`src/rtl/ofdm_rx_byte_packer_if.sv`:
```
// ofdm_rx_byte_packer_if: dibit input stream and byte output handshake of the OFDM RX byte packer
interface ofdm_rx_byte_packer_if;
    logic [1:0] rcv_data_i;
    logic       rcv_data_valid_i;
    logic       rcv_data_start_i;
    logic [7:0] byte_o;
    logic       byte_sof_o;
    logic       byte_valid_o;
    logic       byte_ready_i;
    modport master (
        output rcv_data_i, rcv_data_valid_i, rcv_data_start_i, byte_ready_i,
        input  byte_o, byte_sof_o, byte_valid_o
    );
    modport slave (
        input  rcv_data_i, rcv_data_valid_i, rcv_data_start_i, byte_ready_i,
        output byte_o, byte_sof_o, byte_valid_o
    );
endinterface

```
`src/rtl/ofdm_rx_byte_packer.sv`:
```
// ofdm_rx_byte_packer: packs QPSK dibits MSB-first into SOF-tagged bytes behind a FIFO; OFDM_RX_PACK_STATS_EN builds the symbol counter
module ofdm_rx_byte_packer #(
    parameter int carriers_g   = 128,
    parameter int fifo_depth_g = 16
) (
    input  logic                    sys_clk_i,
    input  logic                    sys_init_i,
    ofdm_rx_byte_packer_if.slave    bus,
    output logic                    overflow_o,
    output logic                    realign_o,
    output logic [15:0]             symbol_cnt_o
);
    localparam int AW = $clog2(fifo_depth_g);
    localparam int SW = $clog2(carriers_g + 1);
    localparam logic [SW-1:0] CAR = SW'(carriers_g);
    typedef enum logic {IDLE, PACK} state_t;
    state_t        state_q, state_d;
    logic [5:0]    pack_q, pack_d, base_reg;
    logic [1:0]    pos_q, pos_d, base_pos;
    logic [SW-1:0] sym_q, sym_d, base_sym, sym_n;
    logic          sof_q, sof_d, base_sof;
    logic [AW:0]   wp_q, wp_d, rp_q, rp_d;
    logic [8:0]    mem_q [fifo_depth_g];
    logic [8:0]    wdata;
    logic [7:0]    byte_q, byte_d;
    logic          bsof_q, bsof_d, bval_q, bval_d, ovf_q, ovf_d, realign_q, realign_d;
    logic          restart, take, last, wr, wr_ok, pop, full;
    always_comb begin
        restart   = bus.rcv_data_valid_i & bus.rcv_data_start_i;
        take      = bus.rcv_data_valid_i & (restart | state_q == PACK);
        base_reg  = restart ? '0 : pack_q;
        base_pos  = restart ? '0 : pos_q;
        base_sym  = restart ? '0 : sym_q;
        base_sof  = restart | sof_q;
        sym_n     = base_sym + SW'(1);
        last      = sym_n == CAR;
        wr        = take & (base_pos == 2'd3 | last);
        wdata     = {base_sof, {base_reg, bus.rcv_data_i} << {2'd3 - base_pos, 1'b0}};
        state_d   = take ? (last ? IDLE : PACK) : state_q;
        pack_d    = take ? (last ? '0 : {base_reg[3:0], bus.rcv_data_i}) : pack_q;
        pos_d     = take ? (last ? '0 : base_pos + 2'd1) : pos_q;
        sym_d     = take ? (last ? '0 : sym_n) : sym_q;
        sof_d     = take ? base_sof & !wr : sof_q;
        realign_d = take & restart & (sym_q != '0);
        full      = (wp_q[AW] != rp_q[AW]) & (wp_q[AW-1:0] == rp_q[AW-1:0]);
        pop       = bval_q & bus.byte_ready_i;
        wr_ok     = wr & (!full | pop);
        ovf_d     = ovf_q | (wr & !wr_ok);
        wp_d      = wp_q + (AW+1)'(wr_ok);
        rp_d      = rp_q + (AW+1)'(pop);
        bval_d    = wp_d != rp_d;
        // a write landing in an empty FIFO becomes the head directly
        {bsof_d, byte_d} = !bval_d ? 9'd0 : (wr_ok && wp_q == rp_d) ? wdata : mem_q[rp_d[AW-1:0]];
    end
    always_ff @(posedge sys_clk_i) begin
        if (sys_init_i) begin
            state_q   <= IDLE;
            pack_q    <= '0;
            pos_q     <= '0;
            sym_q     <= '0;
            sof_q     <= 1'b0;
            wp_q      <= '0;
            rp_q      <= '0;
            byte_q    <= '0;
            bsof_q    <= 1'b0;
            bval_q    <= 1'b0;
            ovf_q     <= 1'b0;
            realign_q <= 1'b0;
        end else begin
            state_q   <= state_d;
            pack_q    <= pack_d;
            pos_q     <= pos_d;
            sym_q     <= sym_d;
            sof_q     <= sof_d;
            wp_q      <= wp_d;
            rp_q      <= rp_d;
            byte_q    <= byte_d;
            bsof_q    <= bsof_d;
            bval_q    <= bval_d;
            ovf_q     <= ovf_d;
            realign_q <= realign_d;
        end
    end
    always_ff @(posedge sys_clk_i) begin
        if (wr_ok) mem_q[wp_q[AW-1:0]] <= wdata;
    end
`ifdef OFDM_RX_PACK_STATS_EN
    logic [15:0] cnt_q, cnt_d;
    always_comb cnt_d = cnt_q + 16'(take & last);
    always_ff @(posedge sys_clk_i) begin
        if (sys_init_i) cnt_q <= '0;
        else cnt_q <= cnt_d;
    end
    assign symbol_cnt_o = cnt_q;
`else
    assign symbol_cnt_o = '0;
`endif
    assign bus.byte_o       = byte_q;
    assign bus.byte_sof_o   = bsof_q;
    assign bus.byte_valid_o = bval_q;
    assign overflow_o       = ovf_q;
    assign realign_o        = realign_q;
endmodule

```
`src/flat_wrapper.sv`:
```
// flat-port wrapper written by rule: the top's interface ports become plain ports
module ofdm_rx_byte_packer_flat 
#(
    parameter int carriers_g   = 128,
    parameter int fifo_depth_g = 16
)
  (sys_clk_i, sys_init_i, overflow_o, realign_o, symbol_cnt_o, bus_rcv_data_i, bus_rcv_data_valid_i, bus_rcv_data_start_i, bus_byte_ready_i, bus_byte_o, bus_byte_sof_o, bus_byte_valid_o);
  ofdm_rx_byte_packer_if bus_i ();
  input  logic sys_clk_i;
  input  logic sys_init_i;
  output logic overflow_o;
  output logic realign_o;
  output logic [15:0] symbol_cnt_o;
  input wire logic [$bits(bus_i.rcv_data_i)-1:0] bus_rcv_data_i;
  input wire logic [$bits(bus_i.rcv_data_valid_i)-1:0] bus_rcv_data_valid_i;
  input wire logic [$bits(bus_i.rcv_data_start_i)-1:0] bus_rcv_data_start_i;
  input wire logic [$bits(bus_i.byte_ready_i)-1:0] bus_byte_ready_i;
  output wire logic [$bits(bus_i.byte_o)-1:0] bus_byte_o;
  output wire logic [$bits(bus_i.byte_sof_o)-1:0] bus_byte_sof_o;
  output wire logic [$bits(bus_i.byte_valid_o)-1:0] bus_byte_valid_o;
  assign bus_i.rcv_data_i = bus_rcv_data_i;
  assign bus_i.rcv_data_valid_i = bus_rcv_data_valid_i;
  assign bus_i.rcv_data_start_i = bus_rcv_data_start_i;
  assign bus_i.byte_ready_i = bus_byte_ready_i;
  assign bus_byte_o = bus_i.byte_o;
  assign bus_byte_sof_o = bus_i.byte_sof_o;
  assign bus_byte_valid_o = bus_i.byte_valid_o;
  ofdm_rx_byte_packer #(.carriers_g(carriers_g), .fifo_depth_g(fifo_depth_g)) u_core (.sys_clk_i(sys_clk_i), .sys_init_i(sys_init_i), .bus(bus_i), .overflow_o(overflow_o), .realign_o(realign_o), .symbol_cnt_o(symbol_cnt_o));
endmodule
```
`config.mk`:
```
export PLATFORM = ihp-sg13g2
export DESIGN_NAME = ofdm_rx_byte_packer_flat
export DESIGN_NICKNAME = d
export VERILOG_FILES = /design/src/rtl/ofdm_rx_byte_packer_if.sv /design/src/rtl/ofdm_rx_byte_packer.sv /design/src/flat_wrapper.sv
export SDC_FILE = /design/constraint.sdc
export NUM_CORES = 1
export LEC_CHECK = 0
export BUFFER_PORTS_ARGS = -buffer_cell sg13g2_buf_2
export CORE_MARGIN = 24
export CORE_UTILIZATION = 51
export DETAILED_ROUTE_END_ITERATION = 12
export PLACE_DENSITY = 0.71
export SKIP_LAST_GASP = 1
export SYNTH_ARGS = -nofsm -noshare
export SYNTH_HDL_FRONTEND = slang
export SYNTH_SLANG_ARGS = --single-unit
```
`constraint.sdc`:
```
create_clock -name sys_clk_i -period 2.05 [get_ports sys_clk_i]
set_input_delay 0.205 -clock sys_clk_i [delete_from_list [all_inputs] [get_ports sys_clk_i]]
set_output_delay 0.205 -clock sys_clk_i [all_outputs]
set_load 0.02 [all_outputs]
```
==> flow_metrics.env, run 1 <==
export IMPL_finalClockSkew_ps=6.55
export IMPL_status="finished with violations"
export IMPL_drtIter0Drc=378
export IMPL_final_cell_count_no_fill=1223
export IMPL_area_growth_pct=18.1
export IMPL_switching_power_mw=1.27
export IMPL_start_kind="flip-flop"
export IMPL_p_comb_share_pct=1.9
export IMPL_rows=48
export IMPL_grt_pass1_wl_um=49100
export IMPL_hold_viol=0
export IMPL_hp_class="primary input to flip-flop"
export IMPL_path_class="flip-flop to flip-flop"
export IMPL_violations="max-fanout violations"
export IMPL_dr_pass1_iters=5
export IMPL_setup_viol=0
export IMPL_ioPinCount=35
export IMPL_post_route_period_util_pct=92.7
export IMPL_start_util_pct=51.9
export IMPL_power_leakage_nw=922
export IMPL_syn_inst=927
export IMPL_cp_end_kind="flip-flop"
export IMPL_netlist_area_sq_mm=0.0173
export IMPL_cts_tree="done"
export IMPL_drt_wirelength_per_cell_um=25.5
export IMPL_max_slew_margin_pct=79.7
export IMPL_crit_family="compound AO/OA/AOI/OAI gates"
export IMPL_tns_ps=0
export IMPL_htreeDepth=5
export IMPL_crit_buf_inv=2
export IMPL_drive_gt1_share_pct=8.42
export IMPL_clockBufferDepth=3
export IMPL_drt_vias_per_instance=5.85
export IMPL_vdd_drop_max_mv=10.7
export IMPL_tightest_slew_ps=509
export IMPL_slew_violations=0
export IMPL_dp_slack_ps=101
export IMPL_avgSynthCellArea_sq_um=18.7
export IMPL_yosysWarnings=1
export IMPL_dp_cells=1161
export IMPL_dieArea_sq_mm=0.0539
export IMPL_first_global_vias=7494
export IMPL_die_width_um=232
export IMPL_vias=7149
export IMPL_drv_fanout=1
export IMPL_numCtsBuffers=49
export IMPL_maxCapViolCount=0
export IMPL_p_per_area_mw_per_mm2=417
export IMPL_nFillCells=1700
export IMPL_num_tap_cells=0
export IMPL_swShare_pct=15.0
export IMPL_seq_power_share_pct=57.3
export IMPL_ys_seq_area_share_pct=52.1
export IMPL_gp_congestion=0.475
export IMPL_utilization_pct=61.3
export IMPL_setup_ws_ps=150
export IMPL_grt_usage_pct=7.72
export IMPL_grt_antenna_before_repair=0
export IMPL_crit_chain="buf_1 -> nor2b_1 -> mux2_1 -> buf_1 -> a21oi_1 -> o21ai_1 -> a221oi_1 -> a221oi_1 -> mux2_1 -> nor2b_1"
export IMPL_clk_pin_slew_ps=30
export IMPL_critical_path_max_fanout=8
export IMPL_grt_overflow_total=0
export IMPL_num_antenna_cells=0
export IMPL_p_int_mw=7.24
export IMPL_critPathArrivalTime_ps=2130
export IMPL_synth_cell_type_count=36
export IMPL_clkPwrFrac_pct=40.8
export IMPL_cts_root_buf="buf_8"
export IMPL_worstPathRequired_ps=2280
export IMPL_insertion_delay_ps=380
export IMPL_portBuffers=18
export IMPL_drcViolationCount=0
export IMPL_ys_ff_latch=184
export IMPL_clock_sinks=184
export IMPL_fp_coreArea_sq_mm=0.0334
export IMPL_slowest_stage="dfrbpq_1"
export IMPL_routed_wl_um=31200
export IMPL_cp_slowest_stage_delay_ps=230
export IMPL_die_h_um=232
export IMPL_place_hpwl_um=23700
export IMPL_period_minus_slack_ps=1900
export IMPL_final_antenna_net_count=0
export IMPL_fmax_mhz=526
export IMPL_grt_max_degree=17
export IMPL_power_mw=8.52
export IMPL_nets=1224
[sequential cells by signal, indices dropped and copies added (netlist names)]
register / count
u_core.bus.byte_o: 8
u_core.bus.byte_sof_o: 1
u_core.bus.byte_valid_o: 1
u_core.mem_q: 144
u_core.overflow_o: 1
u_core.pack_q: 6
u_core.pos_q: 2
u_core.realign_o: 1
u_core.rp_q: 5
u_core.sof_q: 1
u_core.state_q: 1
u_core.sym_q: 8
u_core.wp_q: 5
[final timing paths]
path	startpoint	endpoint	slack, ps	cells after the start
max reg2reg	u_core.rp_q[0]	u_core.bus.byte_o[2]	150	10
max	u_core.rp_q[0]	u_core.bus.byte_o[2]	150	10
min reg2reg	u_core.mem_q[12][0]	u_core.mem_q[12][0]	280	2
min	bus_rcv_data_i[0]	u_core.pack_q[0]	70	3
[worst register-to-register path: cells and delay by family (launching register included)]
kind | cells | stage delay [ps]
AO/OA/AOI/OAI | 4 | 460
buffers and inverters | 2 | 370
AND/OR/NAND/NOR | 2 | 360
multiplexers | 2 | 340
flip-flops | 1 | 230
[synthesized netlist by cell type]
cell      instances  area share (%)
a21o_1            8            0.59
a21oi_1          50             2.6
a21oi_2           1           0.084
a221oi_1         16             1.3
a22oi_1          11            0.69
and2_1           18            0.94
and3_1            9            0.66
and4_1            2            0.17
and4_2            1           0.094
buf_1            56             2.3
buf_2            21             1.1
buf_4            20             1.7
buf_8             5            0.68
dfrbpq_1        184              52
inv_1            15            0.47
mux2_1           95              10
mux4_1           20             4.4
nand2_1         123             5.2
nand2_2          11            0.69
nand2b_1         14            0.73
nand3_1          21             1.1
nand3b_1          3            0.22
nand4_1          12            0.75
nor2_1           51             2.1
nor2b_1          12            0.63
nor3_1            8            0.42
nor3_2            4            0.38
nor4_1            4            0.25
o21ai_1         102             5.3
or2_1             5            0.26
or3_1             1           0.073
or4_1             1           0.084
tiehi             1           0.042
tielo             1           0.042
xnor2_1          14             1.2
xor2_1            7            0.59
[power by group through the flow]
| stage | Clock [mW] | Combinational, mW | Sequential (mW) |
|---|---|---|---|
| floorplan | 0 | 0.120 | 4.92 |
| global placement | 0 | 0.152 | 4.93 |
| detailed placement | 0 | 0.153 | 4.93 |
| CTS | 3.50 | 0.154 | 4.88 |
| global route | 3.67 | 0.183 | 4.88 |
| finish | 3.47 | 0.162 | 4.88 |
[metal layers]
layer	vias to the layer above	track usage, %	wire length, um
Metal1	3749	-	-
Metal2	3257	18.8	16200
Metal3	137	12.6	14100
Metal4	6	0.0965	922
Metal5	-	0	25
[per-stage QoR]
| stage | hold WS [ps] | area [sq um] |
|---|---|---|
| after floorplan | 261 | 18700 |
| after global placement | 271 | 18800 |
| after detailed placement | 276 | 18800 |
| after CTS | 52.3 | 20400 |
| after global routing | 51.6 | 20400 |
| final | 70.6 | 20400 |
[cells in the final DEF, fill, tap and decap left out, drive strengths merged]
cell         instances
nand3               21
and4                 3
dfrbpq             184
o21ai              102
nor2b               12
nor3                12
tiehi              184
inv                 23
a221oi              16
or4                  1
or2                  5
a21o                 8
buf                191
tielo               16
mux2                95
xor2                 7
or3                  1
mux4                20
a22oi               11
dlygate4sd3          1
nand2              134
xnor2               14
and3                 9
and2                18
nand2b              14
nor2                51
a21oi               51
nand4               12
nor4                 4
nand3b               3
[cell families after synthesis]
group / synth area share, %
flops: 52.1
mux: 14.4
compound gates: 10.7
xor+xnor: 1.76
other cells: 0.0839
buf+inv: 6.28
simple gates: 14.8
[area by class of cell]
cell class,instances,area (sq um),area share (%)
multi-input cells,624,7190,35.2
repair buffers,143,1140,5.59
flip-flops and latches,184,9010,44.1
tie cells,200,1450,7.10
clock inverters,8,43.5,0.213
clock buffers,49,1500,7.36
inverters,15,81.6,0.400
[what timing repair did]
item / 4_1_cts / 5_1_grt
setup buffers: 0 / 4
resized for setup: 0 / 4
setup endpoints to repair: 0 / 36
hold endpoints to repair: 1 / 0
hold buffers: 1 / 0
Power figures use the tool's default switching activity.
==> inputs of run 2 (changes only) <==
--- a/config.mk
+++ b/config.mk
@@ -7,9 +7,9 @@
 export LEC_CHECK = 0
 export BUFFER_PORTS_ARGS = -buffer_cell sg13g2_buf_2
 export CORE_MARGIN = 24
-export CORE_UTILIZATION = 51
+export CORE_UTILIZATION = 45
 export DETAILED_ROUTE_END_ITERATION = 12
-export PLACE_DENSITY = 0.71
+export PLACE_DENSITY = 0.64
 export SKIP_LAST_GASP = 1
 export SYNTH_ARGS = -nofsm -noshare
 export SYNTH_HDL_FRONTEND = slang
==> flow_metrics.env, run 2 (synthesis results as in run 1) <==
export IMPL_whs_ps=62.2
export IMPL_period_minus_slack_ps=1870
export IMPL_tightest_slew_ps=569
export IMPL_gp_congestion=0.467
export IMPL_numCtsBuffers=49
export IMPL_crit_chain="buf_2 -> buf_2 -> nor2b_1 -> nand2_1 -> nand2_2 -> buf_1 -> a21oi_1 -> a221oi_1 -> a21oi_1 -> and2_1 -> nor3_2"
export IMPL_setup_viol=0
export IMPL_drtIter0Drc=393
export IMPL_drcViolationCount=0
export IMPL_die_h_um=244
export IMPL_critPathArrivalTime_ps=2110
export IMPL_clockBufferDepth=3
export IMPL_final_antenna_net_count=0
export IMPL_power_leakage_nw=1180
export IMPL_grt_pass1_wl_um=48700
export IMPL_drv_fanout=1
export IMPL_first_global_vias=7229
export IMPL_seqCellArea_sq_mm=0.00901
export IMPL_finalClockSkew_ps=9.51
export IMPL_largest_reg_flops=144
export IMPL_clk_pin_slew_ps=30
export IMPL_p_per_area_mw_per_mm2=415
export IMPL_drt_wirelength_per_cell_um=26.0
export IMPL_violations="max-fanout violations"
export IMPL_slew_violations=0
export IMPL_cts_root_buf="buf_8"
export IMPL_ioPinCount=35
export IMPL_drt_vias_per_instance=5.76
export IMPL_area_growth_pct=18.6
export IMPL_vias=7014
export IMPL_drive_gt1_share_pct=9.28
export IMPL_critical_path_max_fanout=7
export IMPL_post_route_period_util_pct=91.1
export IMPL_grt_antenna_before_repair=0
export IMPL_final_cell_mix="dfrbpq_1 (184), tiehi (184), nand2_1 (122), o21ai_1 (102), mux2_1 (95)"
export IMPL_die_width_um=244
export IMPL_worstPathRequired_ps=2290
export IMPL_clock_sinks=184
export IMPL_maxCapViolCount=0
export IMPL_status="finished with violations"
export IMPL_dr_pass1_iters=5
export IMPL_power_mw=8.51
export IMPL_grt_max_degree=17
export IMPL_multi_input_area_sq_mm=0.00720
export IMPL_hp_class="primary input to flip-flop"
export IMPL_rsz0062_at_grt="yes"
export IMPL_grt_overflow_total=0
export IMPL_cp_slowest_stage_delay_ps=240
export IMPL_cts_tree="done"
export IMPL_dieArea_sq_mm=0.0596
export IMPL_insertion_delay_ps=370
export IMPL_fmax_mhz=535
export IMPL_num_tap_cells=0
export IMPL_path_class="flip-flop to flip-flop"
export IMPL_tns_ps=0
export IMPL_place_hpwl_um=24100
export IMPL_portBuffers=18
export IMPL_fp_coreArea_sq_mm=0.0378
export IMPL_nFillCells=2093
export IMPL_num_antenna_cells=0
export IMPL_vdd_drop_max_mv=7.70
export IMPL_hold_viol=0
export IMPL_slowest_stage="a221oi_1"
export IMPL_nets=1219
export IMPL_rows=51
export IMPL_grt_usage_pct=7.09
export IMPL_cp_end_kind="flip-flop"
export IMPL_start_kind="flip-flop"
export IMPL_htreeDepth=5
export IMPL_start_util_pct=45.8
export IMPL_max_slew_margin_pct=77.3
export IMPL_routed_wl_um=31600
run 2: cell count changes in the layout (fill, tap and decap cells not counted), sizes merged:
cell  delta
buf      -5
run 2: worst max-delay path: cells and delay by family, from the launching register on:
| kind | cells | cell delay [ps] |
|---|---|---|
| AO/OA/AOI/OAI | 3 | 390 |
| buffers and inverters | 3 | 500 |
| flip-flops | 1 | 220 |
| AND/OR/NAND/NOR | 5 | 640 |
run 2: area by class of cell:
class	instances	share of cell area, %
multi-input cells	624	35.1
tie cells	200	7.07
clock inverters	8	0.212
repair buffers	138	6.02
clock buffers	49	7.33
inverters	15	0.398
flip-flops and latches	184	43.9
run 2: power breakdown:
part	internal [mW]	switching, mW	total [mW]
combinational	0.0412	0.125	0.166
clock	2.33	1.14	3.46
sequential	4.88	0.00629	4.88
run 2: per-stage QoR:
step	utilization (%)	std cells	cell area, sq um	worst slack, ps
final	54.4	1218	20500	182
after global routing	54.4	1218	20500	-10.3
after CTS	54.2	1211	20500	10.8
after detailed placement	50.1	1153	18900	22.1
after global placement	50.1	1153	18900	46.3
after floorplan	-	1125	18700	426
run 2: repair_timing:
action                     4_1_cts  5_1_grt
hold buffers                     1        0
hold endpoints to repair         1        0
gates resized for setup          0        7
setup buffers                    0        7
setup endpoints to repair        0       31
run 2: routing by layer:
metal	GRT usage, %	wire (um)	vias up
Metal5	0	44	-
Metal4	0	613	2
Metal3	11.7	14000	131
Metal2	17.3	16900	3132
Metal1	-	-	3749
run 2: worst paths after layout:
kind	from	endpoint	slack (ps)	cells past startpoint
worst max-delay path	u_core.rp_q[2]	u_core.bus.byte_o[4]	180	11
worst min-delay path	bus_rcv_data_i[1]	u_core.pack_q[1]	60	3
worst max register to register	u_core.rp_q[2]	u_core.bus.byte_o[4]	180	11
worst min register to register	u_core.mem_q[0][6]	u_core.mem_q[0][6]	280	2
==> inputs of run 3 (changes only) <==
--- a/config.mk
+++ b/config.mk
@@ -10,6 +10,7 @@
 export CORE_UTILIZATION = 45
 export DETAILED_ROUTE_END_ITERATION = 12
 export PLACE_DENSITY = 0.64
+export RECOVER_POWER = 25
 export SKIP_LAST_GASP = 1
 export SYNTH_ARGS = -nofsm -noshare
 export SYNTH_HDL_FRONTEND = slang
==> flow_metrics.env, run 3 (synthesis results as in run 1) <==
export IMPL_status="finished with violations"
export IMPL_violations="max-fanout violations"
export IMPL_cts_root_buf="buf_8"
export IMPL_clockBufferDepth=3
export IMPL_metal4_length_um=693
export IMPL_insertion_delay_ps=370
export IMPL_swShare_pct=14.9
export IMPL_start_kind="flip-flop"
export IMPL_fmax_mhz=527
export IMPL_hp_class="primary input to flip-flop"
export IMPL_critical_path_max_fanout=6
export IMPL_cts_tree="done"
export IMPL_routed_wl_um=31600
export IMPL_p_per_area_mw_per_mm2=415
export IMPL_final_antenna_net_count=0
export IMPL_grt_usage_pct=7.09
export IMPL_rsz0062_at_grt="yes"
export IMPL_drive_gt1_share_pct=8.05
export IMPL_num_antenna_cells=0
export IMPL_placed_area_sq_mm=0.0189
export IMPL_utilization_pct=54.3
export IMPL_routedLengthmetal2_um=16800
export IMPL_finalClockSkew_ps=9.51
export IMPL_dr_pass1_iters=5
export IMPL_worstPathRequired_ps=2300
export IMPL_grt_overflow_total=0
export IMPL_path_class="flip-flop to flip-flop"
export IMPL_clkPwrFrac_pct=40.7
export IMPL_drt_wirelength_per_cell_um=25.9
export IMPL_vias=7020
export IMPL_critPathArrivalTime_ps=2150
export IMPL_place_hpwl_um=24100
export IMPL_seq_power_share_pct=57.4
export IMPL_portBuffers=18
export IMPL_final_cell_mix="dfrbpq_1 (184), tiehi (184), nand2_1 (122), buf_1 (107), o21ai_1 (102)"
export IMPL_numCtsBuffers=49
export IMPL_fp_coreArea_sq_mm=0.0378
export IMPL_htreeDepth=5
export IMPL_clock_sinks=184
export IMPL_start_util_pct=45.8
export IMPL_first_global_vias=7229
export IMPL_switching_power_mw=1.27
export IMPL_whs_ps=61.9
export IMPL_cp_end_kind="flip-flop"
export IMPL_slew_violations=0
export IMPL_largest_reg_flops=144
export IMPL_vdd_drop_max_mv=7.25
export IMPL_p_comb_share_pct=1.9
export IMPL_power_leakage_nw=1180
export IMPL_rows=51
export IMPL_ioPinCount=35
export IMPL_num_tap_cells=0
export IMPL_tns_ps=0
export IMPL_p_int_mw=7.24
export IMPL_max_slew_margin_pct=77.8
export IMPL_fin_area_sq_mm=0.0205
export IMPL_drt_vias_per_instance=5.76
export IMPL_die_h_um=244
export IMPL_gp_congestion=0.467
export IMPL_grt_max_degree=17
export IMPL_drcViolationCount=0
export IMPL_nFillCells=2100
export IMPL_drv_fanout=1
export IMPL_post_route_period_util_pct=92.5
export IMPL_grt_pass1_wl_um=48700
export IMPL_nets=1219
export IMPL_maxCapViolCount=0
export IMPL_dieArea_sq_mm=0.0596
export IMPL_drtIter0Drc=392
export IMPL_wl_metal3_um=14100
export IMPL_clk_pin_slew_ps=30
export IMPL_die_width_um=244
export IMPL_hold_viol=0
export IMPL_grt_antenna_before_repair=0
export IMPL_area_growth_pct=18.5
export IMPL_period_minus_slack_ps=1900
export IMPL_setup_viol=0
export IMPL_tightest_slew_ps=557
## run 3: layout make-up
type	instances	area [sq um]	share of cell area (%)
tie cells	200	1450	7.08
clock buffers	49	1500	7.34
flip-flops and latches	184	9010	44.0
repair buffers	138	1210	5.89
inverters	15	81.6	0.398
multi-input cells	624	7200	35.1
clock inverters	8	43.5	0.212
## run 3: critical path, stage by stage (launching register included)
cell,delay [ps]
dfrbpq_1,210
and4_2,220
nand4_1,150
a221oi_1,220
buf_1,170
buf_1,150
and3_1,210
nand2_2,80
buf_1,180
mux2_1,170
## run 3: what timing repair did
item | 4_1_cts | 5_1_grt
endpoints found under the hold margin | 1 | 0
hold buffers | 1 | 0
gates resized for setup | 0 | 7
endpoints found under the setup margin | 0 | 31
setup buffers | 0 | 7
## run 3: power groups by stage
stage          Combinational [mW]  Clock (mW)  Sequential [mW]
6_report                    0.166        3.46             4.88
5_1_grt                     0.189        3.65             4.88
4_1_cts                     0.159        3.50             4.88
3_5_place_dp                0.158           0             4.93
3_3_place_gp                0.158           0             4.93
2_1_floorplan               0.120           0             4.92
## run 3: path summary, 6_finish.rpt
kind,cells after the start,from,to,slack [ps]
max reg2reg,9,u_core.sym_q[2],u_core.mem_q[10][4],150
min,3,bus_rcv_data_i[1],u_core.pack_q[1],60
max,9,u_core.sym_q[2],u_core.mem_q[10][4],150
min reg2reg,2,u_core.mem_q[0][6],u_core.mem_q[0][6],280
## run 3: metrics by stage
stage	power, mW	instances	setup slack (ps)
4_1_cts	8.55	1211	10.8
6_report	8.51	1218	154
5_1_grt	8.72	1218	-10.3
2_1_floorplan	5.04	1125	426
3_5_place_dp	5.08	1153	22.1
3_3_place_gp	5.08	1153	46.3
## run 3: per-layer routing
layer | up-vias | part of all wire (%) | track usage (%)
Metal1 | 3750 | - | -
Metal2 | 3118 | 53 | 17.3
Metal3 | 148 | 45 | 11.7
Metal4 | 4 | 2.2 | 0
Metal5 | - | 0.054 | 0
